This run uses the ASAP7 PDK with modified .lib files. The gates' delay, capacitance and power values were changed, so the results differ from those of the original ASAP7. The other PDK files (.lef, .gds, wire RC) are unchanged.

$ cat config.mk
export PLATFORM = asap7
export DESIGN_NAME = alu_seq_divider
export DESIGN_NICKNAME = d
export VERILOG_FILES = /design/src/rtl/alu_seq_divider.sv
export SDC_FILE = /design/constraint.sdc
export NUM_CORES = 1
export LEC_CHECK = 0
export BC_NLDM_LIB_FILES = /design/modified/asap7sc7p5t_AO_RVT_FF_nldm_211120.lib /design/modified/asap7sc7p5t_INVBUF_RVT_FF_nldm_220122.lib /design/modified/asap7sc7p5t_OA_RVT_FF_nldm_211120.lib /design/modified/asap7sc7p5t_SIMPLE_RVT_FF_nldm_211120.lib /design/modified/asap7sc7p5t_SEQ_RVT_FF_nldm_220123.lib
export BUFFER_PORTS_ARGS = -buffer_cell BUFx2_ASAP7_75t_R
export CORE_ASPECT_RATIO = 1.5
export CORE_MARGIN = 0.5
export CORE_UTILIZATION = 35
export CORNER = BC
export DETAILED_ROUTE_END_ITERATION = 10
export PLACE_DENSITY = 0.54
export SLEW_MARGIN = 20
export SYNTH_ARGS = -nofsm -noshare
export SYNTH_HDL_FRONTEND = slang
export SYNTH_SLANG_ARGS = --single-unit
$ cat constraint.sdc
# times in ps, capacitances in fF
create_clock -name CLK -period 370 [get_ports CLK]
set_clock_uncertainty 5 [all_clocks]
set_input_delay 55.5 -clock CLK [delete_from_list [all_inputs] [get_ports CLK]]
set_output_delay 55.5 -clock CLK [all_outputs]
set_load 5 [all_outputs]
$ cat src/rtl/alu_seq_divider.sv
// rtl/alu_seq_divider.sv - multi-cycle unsigned restoring divider with START/BUSY/DONE handshake
module alu_seq_divider #(
    parameter int WIDTH = 8
) (
    input  logic             CLK,
    input  logic             RESET,
    input  logic             START,
    input  logic [WIDTH-1:0] DATA1,
    input  logic [WIDTH-1:0] DATA2,
    output logic [WIDTH-1:0] QUOTIENT,
    output logic [WIDTH-1:0] REMAINDER,
    output logic             BUSY,
    output logic             DONE,
    output logic             DIV_ZERO
);

    localparam int CW = $clog2(WIDTH + 1);

    typedef enum logic [1:0] {
        IDLE = 2'd0,
        RUN  = 2'd1,
        FIN  = 2'd2
    } state_t;

    state_t state, state_next;

    logic [CW-1:0]    count;
    logic [WIDTH-1:0] dividend;
    logic [WIDTH-1:0] divisor;
    logic [WIDTH:0]   part_rem;

    logic             accept;
    logic             last_step;
    logic [WIDTH+1:0] shifted;
    logic [WIDTH+1:0] trial;
    logic             step_bit;
    logic [WIDTH:0]   rem_next;
    logic [WIDTH-1:0] quo_next;

    // The dividend register doubles as the quotient shift register:
    // each step consumes its MSB and shifts the new quotient bit into its LSB.
    always_comb begin
        shifted   = {part_rem, dividend[WIDTH-1]};
        trial     = shifted - {2'b00, divisor};
        step_bit  = ~trial[WIDTH+1];
        rem_next  = step_bit ? trial[WIDTH:0] : shifted[WIDTH:0];
        quo_next  = {dividend[WIDTH-2:0], step_bit};
        last_step = (count == CW'(WIDTH - 1));
    end

    always_ff @(posedge CLK or negedge RESET) begin
        if (!RESET) begin
            state <= IDLE;
        end else begin
            state <= state_next;
        end
    end

    always_comb begin
        state_next = state;
        accept     = 1'b0;
        case (state)
            IDLE: begin
                if (START) begin
                    accept     = 1'b1;
                    state_next = (DATA2 == '0) ? FIN : RUN;
                end
            end
            RUN: begin
                if (last_step) begin
                    state_next = FIN;
                end
            end
            FIN: begin
                if (START) begin
                    accept     = 1'b1;
                    state_next = (DATA2 == '0) ? FIN : RUN;
                end else begin
                    state_next = IDLE;
                end
            end
            default: state_next = IDLE;
        endcase
    end

    always_ff @(posedge CLK or negedge RESET) begin
        if (!RESET) begin
            count     <= '0;
            dividend  <= '0;
            divisor   <= '0;
            part_rem  <= '0;
            QUOTIENT  <= '0;
            REMAINDER <= '0;
            DIV_ZERO  <= 1'b0;
        end else if (accept) begin
            count    <= '0;
            dividend <= DATA1;
            divisor  <= DATA2;
            part_rem <= '0;
            if (DATA2 == '0) begin
                QUOTIENT  <= '1;
                REMAINDER <= DATA1;
                DIV_ZERO  <= 1'b1;
            end
        end else if (state == RUN) begin
            count    <= count + CW'(1);
            dividend <= quo_next;
            part_rem <= rem_next;
            if (last_step) begin
                QUOTIENT  <= quo_next;
                REMAINDER <= rem_next[WIDTH-1:0];
                DIV_ZERO  <= 1'b0;
            end
        end
    end

    assign BUSY = (state == RUN);
    assign DONE = (state == FIN);

endmodule

$ cat asap7_excerpts/config.mk
# Excerpt of asap7/config.mk
# The design's config.mk overrides what is set with ?=.
export DONT_USE_CELLS          = *x1p*_ASAP7* *xp*_ASAP7*
export DONT_USE_CELLS          += SDF* ICG*
export IO_PLACER_H             ?= M4
export IO_PLACER_V             ?= M5
export MIN_ROUTING_LAYER       ?= M2
export MIN_CLK_ROUTING_LAYER   ?= M4
export MAX_ROUTING_LAYER       ?= M7
$ cat asap7_excerpts/tech.lef
# Excerpt of asap7/lef/asap7_tech_1x_201209.lef
LAYER M1
  TYPE ROUTING ;
  DIRECTION VERTICAL ;
  PITCH 0.036 ;
  WIDTH 0.018 ;
END M1
LAYER M2
  TYPE ROUTING ;
  DIRECTION HORIZONTAL ;
  WIDTH 0.018 ;
  PITCH 0.045 0.036 ;
END M2
LAYER M3
  TYPE ROUTING ;
  DIRECTION VERTICAL ;
  PITCH 0.036 ;
  WIDTH 0.018 ;
END M3
LAYER M4
  TYPE ROUTING ;
  DIRECTION HORIZONTAL ;
  PITCH 0.048 ;
  WIDTH 0.024 ;
END M4
LAYER M5
  TYPE ROUTING ;
  DIRECTION VERTICAL ;
  PITCH 0.048 ;
  WIDTH 0.024 ;
END M5
LAYER M6
  TYPE ROUTING ;
  DIRECTION HORIZONTAL ;
  PITCH 0.064 ;
  WIDTH 0.032 ;
END M6
LAYER M7
  TYPE ROUTING ;
  DIRECTION VERTICAL ;
  PITCH 0.064 ;
  WIDTH 0.032 ;
  TYPE ROUTING ;
  DIRECTION VERTICAL ;
END M7
# Excerpt of asap7/lef/asap7sc7p5t_28_R_1x_220121a.lef
SITE asap7sc7p5t
  CLASS CORE ;
  SIZE 0.054 BY 0.270 ;
END asap7sc7p5t
$ cat asap7_excerpts/setRC.tcl
# Excerpt of asap7/setRC.tcl
# Resistance in kohm and capacitance in fF, per um of wire. Final timing uses extracted values instead.
set_layer_rc -layer M2 -resistance 4.62311E-02 -capacitance 1.84542E-01
set_layer_rc -layer M3 -resistance 3.63251E-02 -capacitance 1.53955E-01
set_layer_rc -layer M4 -resistance 2.03083E-02 -capacitance 1.89434E-01
set_layer_rc -layer M5 -resistance 1.93005E-02 -capacitance 1.71593E-01
set_layer_rc -layer M6 -resistance 1.18619E-02 -capacitance 1.76146E-01
set_layer_rc -layer M7 -resistance 1.25311E-02 -capacitance 1.47030E-01
set_wire_rc -signal -resistance 3.23151E-02 -capacitance 1.73323E-01
set_wire_rc -clock -resistance 5.13971E-02 -capacitance 1.44549E-01
$ cat asap7_excerpts/modified/cells.lib
/* modified .lib (not the original values) */
/* Excerpt of the modified library that the flow read. It holds, for a selection of cell families,
   the type with the most instances after synthesis of the first run. Some cells of the worst setup
   path after synthesis of the first run are included. Delay tables are given for some arcs of that
   path, cut to the rows and columns near its slews and loads. Where several tables fit an arc's
   edges, the slowest sets its delay; tables that set no delay on this path are left out. Further
   tables are examples, with their first few index points only. All files have the units and
   conditions of the first. Everything else is left out. */
/* /design/modified/asap7sc7p5t_AO_RVT_FF_nldm_211120.lib (modified) */
library (asap7sc7p5t_AO_RVT_FF_nldm_211120) {
  delay_model : table_lookup;
  capacitive_load_unit (1,ff);
  leakage_power_unit : "1pW";
  time_unit : "1ps";
  voltage_unit : "1V";
  input_threshold_pct_fall : 50;
  input_threshold_pct_rise : 50;
  nom_voltage : 0.77;
  output_threshold_pct_fall : 50;
  output_threshold_pct_rise : 50;
  slew_lower_threshold_pct_fall : 10;
  slew_lower_threshold_pct_rise : 10;
  slew_upper_threshold_pct_fall : 90;
  slew_upper_threshold_pct_rise : 90;
  lu_table_template (delay_template_7x7_x1) {
    variable_1 : input_net_transition;
    variable_2 : total_output_net_capacitance;
  }
  power_lut_template (power_template_7x7_x1) {
    variable_1 : input_transition_time;
    variable_2 : total_output_net_capacitance;
  }
  cell (AO21x1_ASAP7_75t_R) {
    area : 0.08748;
    leakage_power () {
      value : 111.541;
    }
    pin (Y) {
      direction : output;
      function : "(A1 * A2) + (B)";
      max_capacitance : 46.08;
      timing () {
        related_pin : "A1";
        timing_sense : positive_unate;
        timing_type : combinational;
        cell_rise (delay_template_7x7_x1) {
          index_1 ("5, 10, 20");
          index_2 ("0.72, 1.44, 2.88");
          values ( \
            "10.5827, 12.535, 16.0319", \
            "11.3363, 13.2917, 16.7839", \
            "12.5839, 14.5751, 18.1045" \
          );
        }
      }
      internal_power () {
        related_pin : "B";
        when : "(!A1 * !A2)";
        rise_power (power_template_7x7_x1) {
          index_1 ("5, 10, 20");
          index_2 ("0.72, 1.44, 2.88");
          values ( \
            "0.0622815, 0.0652115, 0.0677525", \
            "0.059291, 0.061702, 0.064332", \
            "0.05754, 0.0597255, 0.062503" \
          );
        }
      }
    }
    pin (A1) {
      direction : input;
      capacitance : 0.508407;
    }
    pin (A2) {
      direction : input;
      capacitance : 0.520022;
    }
    pin (B) {
      direction : input;
      capacitance : 0.52026;
    }
  }
}
/* /design/modified/asap7sc7p5t_INVBUF_RVT_FF_nldm_220122.lib (modified) */
library (asap7sc7p5t_INVBUF_RVT_FF_nldm_211120) {
  lu_table_template (delay_template_7x7_x1) {
    variable_1 : input_net_transition;
    variable_2 : total_output_net_capacitance;
  }
  power_lut_template (power_template_7x7_x1) {
    variable_1 : input_transition_time;
    variable_2 : total_output_net_capacitance;
  }
  cell (BUFx2_ASAP7_75t_R) {
    area : 0.0729;
    leakage_power () {
      value : 201.79;
    }
    pin (Y) {
      direction : output;
      function : "A";
      max_capacitance : 92.16;
    }
    pin (A) {
      direction : input;
      capacitance : 0.588583;
    }
  }
  cell (BUFx6f_ASAP7_75t_R) {
    area : 0.1458;
    pin (Y) {
      direction : output;
      function : "A";
      max_capacitance : 184.32;
      timing () {
        related_pin : "A";
        timing_sense : positive_unate;
        timing_type : combinational;
        cell_rise (delay_template_7x7_x1) {
          index_1 ("10, 20, 40, 80");
          index_2 ("5.76, 11.52, 23.04");
          values ( \
            "16.7565, 20.1345, 26.3903", \
            "19.7201, 23.1127, 29.4065", \
            "23.8046, 27.2822, 33.5738", \
            "29.1506, 32.7442, 39.0457" \
          );
        }
      }
    }
    pin (A) {
      direction : input;
      capacitance : 1.35982;
    }
  }
  cell (INVx1_ASAP7_75t_R) {
    area : 0.04374;
    leakage_power () {
      value : 79.2574;
    }
    pin (Y) {
      direction : output;
      function : "!A";
      max_capacitance : 46.08;
      timing () {
        related_pin : "A";
        timing_sense : negative_unate;
        timing_type : combinational;
        cell_rise (delay_template_7x7_x1) {
          index_1 ("5, 10");
          index_2 ("0.72, 1.44, 2.88");
          values ( \
            "4.11845, 5.68443, 8.75088", \
            "5.29046, 7.01793, 10.0706" \
          );
        }
      }
      internal_power () {
        related_pin : "A";
        rise_power (power_template_7x7_x1) {
          index_1 ("5, 10");
          index_2 ("0.72, 1.44");
          values ( \
            "0.0967907, 0.0996855", \
            "0.0931928, 0.094935" \
          );
        }
      }
    }
    pin (A) {
      direction : input;
      capacitance : 0.683716;
    }
  }
}
/* /design/modified/asap7sc7p5t_OA_RVT_FF_nldm_211120.lib (modified) */
library (asap7sc7p5t_OA_RVT_FF_nldm_211120) {
  lu_table_template (delay_template_7x7_x1) {
    variable_1 : input_net_transition;
    variable_2 : total_output_net_capacitance;
  }
  cell (OA211x2_ASAP7_75t_R) {
    area : 0.11664;
    leakage_power () {
      value : 209.852;
    }
    pin (Y) {
      direction : output;
      function : "(A1 * B * C) + (A2 * B * C)";
      max_capacitance : 92.16;
      timing () {
        related_pin : "A2";
        timing_sense : positive_unate;
        timing_type : combinational;
        cell_fall (delay_template_7x7_x1) {
          index_1 ("5, 10, 20");
          index_2 ("1.44, 2.88, 5.76");
          values ( \
            "21.3714, 24.0567, 28.4206", \
            "22.6152, 25.2899, 29.6595", \
            "25.552, 28.227, 32.5487" \
          );
        }
      }
    }
    pin (A1) {
      direction : input;
      capacitance : 0.562813;
    }
    pin (A2) {
      direction : input;
      capacitance : 0.593236;
    }
    pin (B) {
      direction : input;
      capacitance : 0.454498;
    }
    pin (C) {
      direction : input;
      capacitance : 0.465151;
    }
  }
}
/* /design/modified/asap7sc7p5t_SIMPLE_RVT_FF_nldm_211120.lib (modified) */
library (asap7sc7p5t_SIMPLE_RVT_FF_nldm_250407) {
  lu_table_template (delay_template_7x7) {
    variable_1 : input_net_transition;
    variable_2 : total_output_net_capacitance;
  }
  cell (AND2x2_ASAP7_75t_R) {
    area : 0.08748;
    cell_leakage_power : 214.765;
    leakage_power () {
      value : 214.765;
    }
    pin (Y) {
      direction : output;
      function : "(A * B)";
      max_capacitance : 92.16;
      timing () {
        related_pin : "B";
        timing_sense : positive_unate;
        timing_type : combinational;
        cell_rise (delay_template_7x7) {
          index_1 ("20, 40");
          index_2 ("1.44, 2.88");
          values ( \
            "29.1314, 33.0302", \
            "34.632, 38.6095" \
          );
        }
      }
    }
    pin (A) {
      direction : input;
      capacitance : 0.627735;
    }
    pin (B) {
      direction : input;
      capacitance : 0.640482;
    }
  }
  cell (MAJx2_ASAP7_75t_R) {
    area : 0.13122;
    cell_leakage_power : 323.015;
    leakage_power () {
      value : 323.015;
    }
    pin (Y) {
      direction : output;
      function : "(A * B) + (A * C) + (B * C)";
      max_capacitance : 92.16;
      timing () {
        related_pin : "B";
        timing_sense : positive_unate;
        timing_type : combinational;
        when : "(A * !C)";
        cell_fall (delay_template_7x7) {
          index_1 ("40, 80, 160");
          index_2 ("1.44, 2.88");
          values ( \
            "37.7411, 41.0139", \
            "47.129, 50.5144", \
            "60.6659, 64.309" \
          );
        }
      }
    }
    pin (A) {
      direction : input;
      capacitance : 0.719497;
    }
    pin (B) {
      direction : input;
      capacitance : 1.36326;
    }
    pin (C) {
      direction : input;
      capacitance : 1.174;
    }
  }
  cell (NAND2x1_ASAP7_75t_R) {
    area : 0.08748;
    cell_leakage_power : 178.176;
    leakage_power () {
      value : 178.176;
    }
    pin (Y) {
      direction : output;
      function : "(!A) + (!B)";
      max_capacitance : 46.08;
    }
    pin (A) {
      direction : input;
      capacitance : 0.798445;
    }
    pin (B) {
      direction : input;
      capacitance : 0.799607;
    }
  }
  cell (NAND2x2_ASAP7_75t_R) {
    area : 0.1458;
    pin (Y) {
      direction : output;
      function : "(!A) + (!B)";
      max_capacitance : 92.16;
      timing () {
        related_pin : "A";
        timing_sense : negative_unate;
        timing_type : combinational;
        cell_rise (delay_template_7x7) {
          index_1 ("10, 20, 40");
          index_2 ("1.44, 2.88");
          values ( \
            "12.8076, 15.5885", \
            "16.7485, 20.0772", \
            "22.437, 26.718" \
          );
        }
      }
    }
    pin (A) {
      direction : input;
      capacitance : 1.55333;
    }
    pin (B) {
      direction : input;
      capacitance : 1.6441;
    }
  }
  cell (NOR2x1_ASAP7_75t_R) {
    area : 0.08748;
    cell_leakage_power : 97.2505;
    leakage_power () {
      value : 97.2505;
    }
    pin (Y) {
      direction : output;
      function : "(!A * !B)";
      max_capacitance : 46.08;
      timing () {
        related_pin : "A";
        timing_sense : negative_unate;
        timing_type : combinational;
        cell_rise (delay_template_7x7) {
          index_1 ("5, 10");
          index_2 ("0.72, 1.44");
          values ( \
            "7.41358, 9.47765", \
            "8.74522, 10.8752" \
          );
        }
      }
    }
    pin (A) {
      direction : input;
      capacitance : 1.13302;
    }
    pin (B) {
      direction : input;
      capacitance : 1.14836;
    }
  }
  cell (OR3x1_ASAP7_75t_R) {
    area : 0.08748;
    cell_leakage_power : 116.491;
    leakage_power () {
      value : 116.491;
    }
    pin (Y) {
      direction : output;
      function : "(A) + (B) + (C)";
      max_capacitance : 46.08;
      timing () {
        related_pin : "A";
        timing_sense : positive_unate;
        timing_type : combinational;
        cell_rise (delay_template_7x7) {
          index_1 ("5, 10");
          index_2 ("0.72, 1.44, 2.88");
          values ( \
            "10.6845, 12.9107, 17.0834", \
            "12.1897, 14.4187, 18.5994" \
          );
        }
      }
    }
    pin (A) {
      direction : input;
      capacitance : 0.47066;
    }
    pin (B) {
      direction : input;
      capacitance : 0.441495;
    }
    pin (C) {
      direction : input;
      capacitance : 0.465313;
    }
  }
  cell (TIEHIx1_ASAP7_75t_R) {
    area : 0.04374;
    cell_leakage_power : 1.37511;
    leakage_power () {
      value : 1.37511;
    }
    pin (H) {
      direction : output;
      function : "1";
    }
  }
  cell (XNOR2x2_ASAP7_75t_R) {
    area : 0.16038;
    cell_leakage_power : 348.865;
    leakage_power () {
      value : 348.865;
    }
    pin (Y) {
      direction : output;
      function : "(A * B) + (!A * !B)";
      max_capacitance : 92.16;
      timing () {
        related_pin : "A";
        timing_sense : non_unate;
        timing_type : combinational;
        cell_rise (delay_template_7x7) {
          index_1 ("5, 10");
          index_2 ("1.44, 2.88");
          values ( \
            "21.3574, 23.6928", \
            "22.5474, 24.8884" \
          );
        }
      }
    }
    pin (A) {
      direction : input;
      capacitance : 1.19046;
    }
    pin (B) {
      direction : input;
      capacitance : 1.11577;
    }
  }
}
/* /design/modified/asap7sc7p5t_SEQ_RVT_FF_nldm_220123.lib (modified) */
library (asap7sc7p5t_SEQ_RVT_FF_nldm_220123) {
  lu_table_template (delay_template_7x7) {
    variable_1 : input_net_transition;
    variable_2 : total_output_net_capacitance;
  }
  power_lut_template (passive_power_template_7x1) {
    variable_1 : input_transition_time;
  }
  cell (DFFASRHQNx1_ASAP7_75t_R) {
    area : 0.37908;
    leakage_power () {
      value : 335.581;
    }
    pin (QN) {
      direction : output;
      function : "IQN";
      max_capacitance : 46.08;
      timing () {
        related_pin : "CLK";
        timing_sense : non_unate;
        timing_type : rising_edge;
        cell_rise (delay_template_7x7) {
          index_1 ("5, 10, 20");
          index_2 ("1.44, 2.88, 5.76");
          values ( \
            "46.1424, 52.7882, 63.8211", \
            "47.8811, 54.5301, 65.5607", \
            "50.9685, 57.6169, 68.6509" \
          );
        }
      }
    }
    pin (CLK) {
      direction : input;
      capacitance : 0.392459;
      internal_power () {
        when : "(!D * !RESETN * !SETN * !QN)";
        rise_power (passive_power_template_7x1) {
          index_1 ("5, 10, 20");
          values ( \
            "0.18063, 0.178016, 0.175485" \
          );
        }
      }
    }
    pin (D) {
      direction : input;
      capacitance : 0.486275;
    }
    pin (RESETN) {
      direction : input;
      capacitance : 0.626269;
    }
    pin (SETN) {
      direction : input;
      capacitance : 0.908279;
    }
    ff (IQN,IQNN) {
      clear : "!SETN";
      clocked_on : "CLK";
      next_state : "!D";
      preset : "!RESETN";
    }
  }
}
# results with the modified .lib
## The excerpt's cells in the synthesized netlist of the first run

Cells by type:

| library cell | number | total area (sq um) |
|---|---|---|
| AO21x1 | 59 | 5.161 |
| INVx1 | 51 | 2.231 |
| DFFASRHQNx1 | 48 | 18.196 |
| BUFx2 | 15 | 1.094 |
| NAND2x1 | 14 | 1.225 |
| OA211x2 | 13 | 1.516 |
| AND2x2 | 13 | 1.137 |
| NOR2x1 | 10 | 0.875 |
| XNOR2x2 | 8 | 1.283 |
| OR3x1 | 7 | 0.612 |
| MAJx2 | 3 | 0.394 |
| BUFx6f | 2 | 0.292 |
| NAND2x2 | 1 | 0.146 |
| TIEHIx1 | 1 | 0.044 |
| other types (23) | 76 | 9.200 |
| total | 321 | 43.405 |

## Worst setup path after synthesis of the first run, arc by arc

No wires, ideal clock.

| start of the path | value |
|---|---|
| kind | register -> register |
| launch clock arrival | 0.0 ps |

Arcs:

| library cell | timing arc | edges | input transition (ps) | load capacitance (fF) | arc delay (ps) | output arrival (ps) |
|---|---|---|---|---|---|---|
| DFFASRHQNx1 | CLK -> QN | rise -> rise | 0.0 | 2.20 | 47.9 | 47.9 |
| AND2x2 | B -> Y | rise -> rise | 26.4 | 1.80 | 31.9 | 79.8 |
| FAx1 | CI -> CON | rise -> fall | 15.5 | 3.48 | 32.0 | 111.8 |
| MAJx2 | B -> Y | fall -> fall | 56.5 | 0.59 | 39.7 | 151.4 |
| OA211x2 | A2 -> Y | fall -> fall | 9.7 | 1.78 | 23.2 | 174.6 |
| OA33x2 | A3 -> Y | fall -> fall | 11.6 | 4.40 | 34.1 | 208.7 |
| NAND2x2 | A -> Y | fall -> rise | 19.0 | 2.46 | 18.6 | 227.4 |
| BUFx6f | A -> Y | rise -> rise | 20.7 | 7.15 | 20.7 | 248.1 |
| AND3x1 | B -> Y | rise -> rise | 12.6 | 0.67 | 28.1 | 276.2 |
| OA21x2 | A2 -> Y | rise -> rise | 14.8 | 1.11 | 16.6 | 292.8 |
| OA22x2 | B1 -> Y | rise -> rise | 7.7 | 0.49 | 15.1 | 307.9 |

| at the end point | value |
|---|---|
| arrival | 307.9 ps |
| required time | 348.3 ps |
| path slack | 40.4 ps |

# results with the modified .lib
==> summary.txt, run 1 <==
final hold viol count: 0
RSZ-0062 raised after global routing: no
measured slew at the worst slew-check pin: 164 ps
# IOs: 38
CTS tree: done
top cell type's share of synthesized area: 41.9%
cts hold-fix bufs: 0
die height: 14.6 microns
number of port buffers: 37
routed wire length: 961 microns
Slew headroom: 48.8%
Fin Setup TNS: 0 ps
# setup viols final: 0
Achievable Freq: 2.88 GHz
fin crit share: 93.8%
Die Area: 148 sq um
pre-CTS worst setup slack: 27.4 ps
antenna diode count: 0
Power, Total: 1.15 mW
Syn Area/Cell: 0.135 sq um
post-route cell area: 51.1 sq um
Yosys cell types: 37
DRT iter0 DRCs: 83
clk buf depth: 2
vias in the first global route: 2936
Post-synth ARST share: 100%
detailed placement HPWL: 719 microns
number of clock sinks: 48
mean number of vias per cell: 6.40
GRT Util Overall: 8.22%
Tmin final: 347 ps
final antenna-violating net count: 0
Starting Density: 35.7%
DR pass1 iterations: 2
Slew Viols, Final: 0
post-synthesis register bit count: 48
dpl cell area: 50.2 sq um
Area Overhead vs Synth: 17.8%
MaxCap Viol Count: 0
via count: 3212
final RePlAce weighted congestion: 0.532
routed wl M3: 540 microns
fin worst setup slack: 23.1 ps
largest net degree at the start of global routing: 49
Worst setup EP type: flop
maximum fanout along the worst path: 12
Cell Area, Synth: 43.4 sq um
most common cell after layout, fill and taps aside: AO21x1
Routed M4 length: 49 microns
fin nets: 421
Top FF cell, synth: DFFASRHQNx1
Worst IR Drop VDD: 0.00381 V
die span in x: 10.1 microns
CTS buffer count: 5
post-DR wirelength/cell: 1.91 microns
sequential element share of the synthesized area: 41.9%
critical path arrival: 377 ps
Worst setup SP type: flop
largest cells by area after synthesis: DFFASRHQNx1 42%, AO21x1 12%, INVx1 5.1%
# Post-CTS Setup Buffers: 0
WS Path Type: reg2reg
outcome: finished clean
CP required: 401 ps
Min-Delay Path Class: in2reg
GRT overflow: 0
cts repair resizes: 0
first-pass GRT wire length: 1500 microns
R2R setup slack: 23 ps
fraction of layout cells with a size suffix above 1: 28.1%
Cell Pwr Density: 22500 mW/mm^2
H-tree Lvls: 2
cell taking the most area after synthesis: DFFASRHQNx1
Root Driver: BUFx4
core area: 122 sq um
Leak: 46.4 nW
DRC violations left: 0
M2 WL: 352 microns
synthesized instance count: 321
# fillers: 664
final core occ: 42.0%
most frequent cells in the layout: 59 x AO21x1, 51 x INVx1, 48 x DFFASRHQNx1, 48 x TIEHIx1, 38 x BUFx2
Clk Latency, worst-skew pair: 50 ps
Site Rows: 50
CTS clk-pin slew, worst paths: 21 ps
YS warnings: 1
==> critical path, stage by stage, from the launching register on <==
cell and delay (ps):
DFFASRHQNx1 56, AND2x2 33, FAx1 34, MAJx2 41
OA211x2 24, OA33x2 35, NAND2x2 34, AND3x1 37
OA21x2 17, OA22x2 15
==> cells in the mapped netlist (2+ instances only) <==
library cell   n
AO21x1        59
XNOR2x2        8
AND4x1         2
OR3x1          7
OA33x2         2
OA211x2       13
OR5x1          3
AO221x1        3
OA21x2         7
AOI21x1        5
AND3x1        11
OA22x2         4
AOI22x1        6
AOI211x1       3
BUFx6f         2
AND2x2        13
AO22x1         2
NAND2x1       14
AND2x4         2
INVx1         51
NOR2x1        10
MAJx2          3
OR2x2          5
BUFx2         15
OAI21x1        8
AO32x1         4
OR4x1          2
DFFASRHQNx1   48
==> cell type report <==
cell class,instances,area [sq um],share of cell area (%)
Timing Repair Buffer,43,3.22,6.30
Multi-Input combinational cell,204,21.5,42.1
Tap cell,100,2.92,5.70
Sequential cell,48,18.2,35.6
Tie cell,48,2.10,4.10
Clock buffer,8,0.933,1.82
Inverter,51,2.23,4.36
==> worst paths after layout <==
check,start,cells after the start,end
setup reg to reg,dividend[7]$_DFFE_PN0P_,9,REMAINDER[3]$_DFFE_PN0P_
hold reg to reg,REMAINDER[4]$_DFFE_PN0P_,1,REMAINDER[4]$_DFFE_PN0P_
min in group asynchronous,RESET,1,REMAINDER[2]$_DFFE_PN0P_
max in group asynchronous,RESET,1,REMAINDER[4]$_DFFE_PN0P_
hold / removal,DATA1[5],2,dividend[5]$_DFFE_PN0P_
setup / recovery,dividend[7]$_DFFE_PN0P_,9,REMAINDER[3]$_DFFE_PN0P_
==> sequential cells by signal, summed over array words and instances, names as in the netlist <==
register,cells
DIV_ZERO,1
QUOTIENT,8
REMAINDER,8
count,4
dividend,8
divisor,8
part_rem,9
state,2
==> metrics by stage <==
stage / instances / hold WS (ps)
floorplan: 368 / 31.2
global placement: 494 / 35.8
detailed placement: 494 / 36.1
CTS: 502 / 8.13
global route: 502 / 6.89
finish: 502 / 9.31
==> where the power goes <==
| group | internal (mW) | switching, mW |
|---|---|---|
| Combinational | 0.303 | 0.486 |
| Clock | 0.0411 | 0.0571 |
| Sequential | 0.179 | 0.0838 |
==> layer usage <==
layer	up-vias	GRT usage, %	part of all wire [%]
M1	1212	-	-
M6	0	0	0
M2	1861	17.2	37
M7	-	0	0
M5	0	2.08	2.0
M4	18	1.32	5.1
M3	121	18.9	56
==> cell families after synthesis <==
family,synth area share (%)
AOI/OAI and AO/OA,29.0
and+or+nand+nor,16.0
buffers and inverters,8.33
DFF,41.9
xor gates and xnor gates,3.36
adders and majority gates,1.38
other,0.101
No activity file was read; power rests on OpenSTA's default activity.
==> run 2, diff against run 1 <==
- CTS_BUF_LIST: default -> BUFx8_ASAP7_75t_R
# results with the modified .lib
==> summary.txt, run 2 (synthesis gave the netlist of run 1 again) <==
number of port buffers: 37
Fin Setup TNS: 0 ps
# setup viols final: 0
largest net degree at the start of global routing: 49
Power, Total: 1.15 mW
slowest CP cell: DFFASRHQNx1
measured slew at the worst slew-check pin: 167 ps
Storage cell area: 18.2 sq um
clk buf depth: 2
final RePlAce weighted congestion: 0.532
CTS clk-pin slew, worst paths: 15 ps
# Post-CTS Setup Buffers: 0
Tmin final: 346 ps
critical path arrival: 369 ps
routed wl M3: 543 microns
Leak: 46.7 nW
mean number of vias per cell: 6.42
Multi-input gate area: 21.5 sq um
first-pass GRT wire length: 1500 microns
DRT iter0 DRCs: 70
CTS buffer count: 5
via count: 3222
detailed placement HPWL: 719 microns
Site Rows: 50
M2 WL: 353 microns
Achievable Freq: 2.89 GHz
routed wire length: 966 microns
final hold viol count: 0
Starting Density: 35.7%
cts repair resizes: 0
H-tree Lvls: 2
critical-path cell list: AND2x2, FAx1, MAJx2, OA211x2, OA33x2, NAND2x2, AND3x1, OA21x2, OA22x2
final non-filler cell total: 502
CP max stage delay: 54 ps
outcome: finished clean
WS Path Type: reg2reg
# fillers: 668
die span in x: 10.1 microns
Worst IR Drop VDD: 0.00381 V
fin worst setup slack: 24.4 ps
RSZ-0062 raised after global routing: no
Area Overhead vs Synth: 18.1%
CTS tree: done
Slew headroom: 47.9%
Routed M4 length: 50 microns
Slew Viols, Final: 0
most frequent cells in the layout: 59 x AO21x1, 52 x INVx1, 48 x DFFASRHQNx1, 48 x TIEHIx1, 37 x BUFx2
Largest register FFs: 9
final antenna-violating net count: 0
top cell family by delay on the critical path: simple AND/OR/NAND/NOR gates
final core occ: 42.1%
fraction of layout cells with a size suffix above 1: 27.9%
fin nets: 421
most common cell after layout, fill and taps aside: AO21x1
CP required: 393 ps
Worst setup SP type: flop
DR pass1 iterations: 4
Worst setup EP type: flop
number of clock sinks: 48
CP bufs+invs: 0
GRT Util Overall: 8.22%
post-DR wirelength/cell: 1.92 microns
antenna diode count: 0
# placed instances: 494
die height: 14.6 microns
Die Area: 148 sq um
maximum fanout along the worst path: 12
Cell Pwr Density: 22500 mW/mm^2
fin crit share: 93.4%
GRT overflow: 0
DRC violations left: 0
vias in the first global route: 2941
Root Driver: BUFx8
MaxCap Viol Count: 0
# IOs: 38
Clk Latency, worst-skew pair: 43 ps
pre-CTS worst setup slack: 27.4 ps
Biggest register: part_rem
cts hold-fix bufs: 0
Min-Delay Path Class: in2reg
core area: 122 sq um
==> run 2: cell count changes in the layout (fill, tap and decap cells not counted), sizes merged <==
cell,previous run,this run
BUF,51,48
INV,51,54
==> run 2: path summary, 6_finish.rpt <==
check / startpoint / endpoint / slack, ps / depth (start not counted)
min in group asynchronous: RESET / REMAINDER[2]$_DFFE_PN0P_ / 27 / 1
worst max-delay path: dividend[7]$_DFFE_PN0P_ / REMAINDER[3]$_DFFE_PN0P_ / 24 / 9
worst min register to register: REMAINDER[4]$_DFFE_PN0P_ / REMAINDER[4]$_DFFE_PN0P_ / 36 / 1
worst min-delay path: DATA1[5] / dividend[5]$_DFFE_PN0P_ / 17 / 2
max in group asynchronous: RESET / REMAINDER[4]$_DFFE_PN0P_ / 293 / 1
worst max register to register: dividend[7]$_DFFE_PN0P_ / REMAINDER[3]$_DFFE_PN0P_ / 24 / 9
==> run 2: layer usage <==
metal / up-vias / track usage, % / part of all wire, %
M1: 1212 / - / -
M6: 0 / 0 / 0
M4: 16 / 1.23 / 5.2
M2: 1877 / 17.2 / 37
M5: 0 / 2.00 / 1.9
M7: - / 0 / 0
M3: 117 / 19.0 / 56
==> run 2: layout make-up <==
class	instances	area share, %
clock buffers	5	1.71
clock inverters	3	0.313
repair buffers	43	6.29
flip-flops and latches	48	35.5
inverters	51	4.35
tie cells	48	4.10
well taps	100	5.69
multi-input cells	204	42.0
==> run 2: worst reg2reg max path, stage delays in order, from the launching register on <==
cell and delay [ps]:
DFFASRHQNx1 54, AND2x2 33, FAx1 34, MAJx2 42, OA211x2 24, OA33x2 35, NAND2x2 34, AND3x1 38
OA21x2 17, OA22x2 16
==> run 2: power by group <==
part | leakage (nW) | internal [mW] | switching (mW)
clock | 1.96 | 0.0431 | 0.0601
sequential | 9.78 | 0.179 | 0.0838
combinational | 34.9 | 0.303 | 0.485
==> run 2: stage by stage <==
stage / area (sq um) / hold slack [ps]
floorplan: 45.5 / 31.2
global placement: 50.2 / 35.8
detailed placement: 50.2 / 36.1
CTS: 51.2 / 17.0
global route: 51.2 / 16.2
finish: 51.2 / 16.9
==> run 3, diff against run 2 <==
- CTS_BUF_LIST: BUFx8_ASAP7_75t_R -> BUFx16f_ASAP7_75t_R
# results with the modified .lib
==> summary.txt, run 3 (synthesis gave the netlist of run 1 again) <==
Worst IR Drop VDD: 0.00435 V
Pint: 568 uW
DRT iter0 DRCs: 71
cts hold-fix bufs: 0
sw frac: 52.9%
Hold Slack: 25.1 ps
CTS buffer count: 5
die height: 14.6 microns
via count: 3207
dpl cell area: 50.2 sq um
fin crit share: 93.6%
# IOs: 38
routing usage on M3: 19.0%
CP required: 386 ps
P_sw: 639 uW
Fin Setup TNS: 0 ps
number of port buffers: 37
Multi-input gate area: 21.5 sq um
Clock Power Share: 12.9%
critical path arrival: 362 ps
measured slew at the worst slew-check pin: 162 ps
mean number of vias per cell: 6.39
CTS tree: done
outcome: finished clean
CTS clk-pin slew, worst paths: 10 ps
Cell Pwr Density: 23200 mW/mm^2
# Post-CTS Setup Buffers: 0
clk buf depth: 2
cts repair resizes: 0
# setup viols final: 0
Die Area: 148 sq um
core area: 122 sq um
Starting Density: 35.7%
number of clock sinks: 48
final hold viol count: 0
GRT overflow: 0
M4 Use GR: 1.23%
H-tree Lvls: 2
Reg2Reg Depth: 9
Root Driver: BUFx16f
die span in x: 10.1 microns
vias in the first global route: 2941
antenna diode count: 0
WS Path Type: reg2reg
Slew Viols, Final: 0
most common cell after layout, fill and taps aside: AO21x1
final RePlAce weighted congestion: 0.532
fraction of layout cells with a size suffix above 1: 27.9%
Most Used Layer, Global Route: M3
Leak: 48.7 nW
fin nets: 421
Storage cell area: 18.2 sq um
Largest register FFs: 9
M2 usage: 17.2%
Tmin final: 346 ps
RSZ-0062 raised after global routing: no
DR pass1 iterations: 2
Area Overhead vs Synth: 19.8%
first-pass GRT wire length: 1500 microns
Worst setup EP type: flop
Worst Hold Depth: 2
Achievable Freq: 2.89 GHz
most frequent cells in the layout: 59 x AO21x1, 52 x INVx1, 48 x DFFASRHQNx1, 48 x TIEHIx1, 37 x BUFx2
Clk Latency, worst-skew pair: 38 ps
detailed placement HPWL: 719 microns
GRT Util Overall: 8.23%
post-route cell area: 52.0 sq um
Biggest register: part_rem
# fillers: 662
DRC violations left: 0
Site Rows: 50
routed wire length: 961 microns
Worst setup SP type: flop
maximum fanout along the worst path: 12
Slew headroom: 49.5%
post-DR wirelength/cell: 1.91 microns
largest net degree at the start of global routing: 49
Min-Delay Path Class: in2reg
Logic pwr share: 65.2%
final antenna-violating net count: 0
MaxCap Viol Count: 0
sequential share of power: 21.9%
run 3: layout make-up:
class | instances | area share, %
Multi-Input combinational cell | 204 | 41.5
Sequential cell | 48 | 35.0
Timing Repair Buffer | 43 | 6.20
Tap cell | 100 | 5.61
Inverter | 51 | 4.29
Tie cell | 48 | 4.04
Clock buffer | 5 | 3.09
Clock inverter | 3 | 0.309
run 3: worst max-delay path: stages (launching register included):
cell and delay [ps]:
DFFASRHQNx1 53, AND2x2 33, FAx1 34, MAJx2 41, OA211x2 24, OA33x2 35
NAND2x2 34, AND3x1 37, OA21x2 17, OA22x2 15
run 3: through the flow:
step / total power [mW] / instances / setup WS (ps) / util [%]
final: 1.21 / 502 / 23.8 / 42.7
after detailed placement: 1.06 / 494 / 27.4 / 41.2
after global routing: 1.26 / 502 / 12.0 / 42.7
after global placement: 1.05 / 494 / 31.2 / 41.2
after CTS: 1.21 / 502 / 23.3 / 42.7
after floorplan: 0.949 / 368 / 40.4 / -
run 3: per-layer routing:
| layer | vias up | wire length, microns |
|---|---|---|
| M7 | - | 0 |
| M6 | 0 | 0 |
| M5 | 0 | 20 |
| M4 | 19 | 49 |
| M3 | 119 | 540 |
| M2 | 1857 | 350 |
| M1 | 1212 | - |
run 3: final timing paths:
path / from / endpoint / slack (ps)
setup / recovery: dividend[7]$_DFFE_PN0P_ / REMAINDER[3]$_DFFE_PN0P_ / 24
hold / removal: DATA1[5] / dividend[5]$_DFFE_PN0P_ / 25
setup reg to reg: dividend[7]$_DFFE_PN0P_ / REMAINDER[3]$_DFFE_PN0P_ / 24
hold reg to reg: REMAINDER[4]$_DFFE_PN0P_ / REMAINDER[4]$_DFFE_PN0P_ / 36
max in group asynchronous: RESET / REMAINDER[4]$_DFFE_PN0P_ / 287
min in group asynchronous: RESET / REMAINDER[2]$_DFFE_PN0P_ / 35
run 3: power by group through the flow:
stage	Clock [mW]	Combinational, mW	Sequential, mW
2_1_floorplan	0	0.699	0.249
6_report	0.155	0.788	0.264
4_1_cts	0.157	0.792	0.264
3_3_place_gp	0	0.788	0.265
3_5_place_dp	0	0.791	0.265
5_1_grt	0.162	0.833	0.270
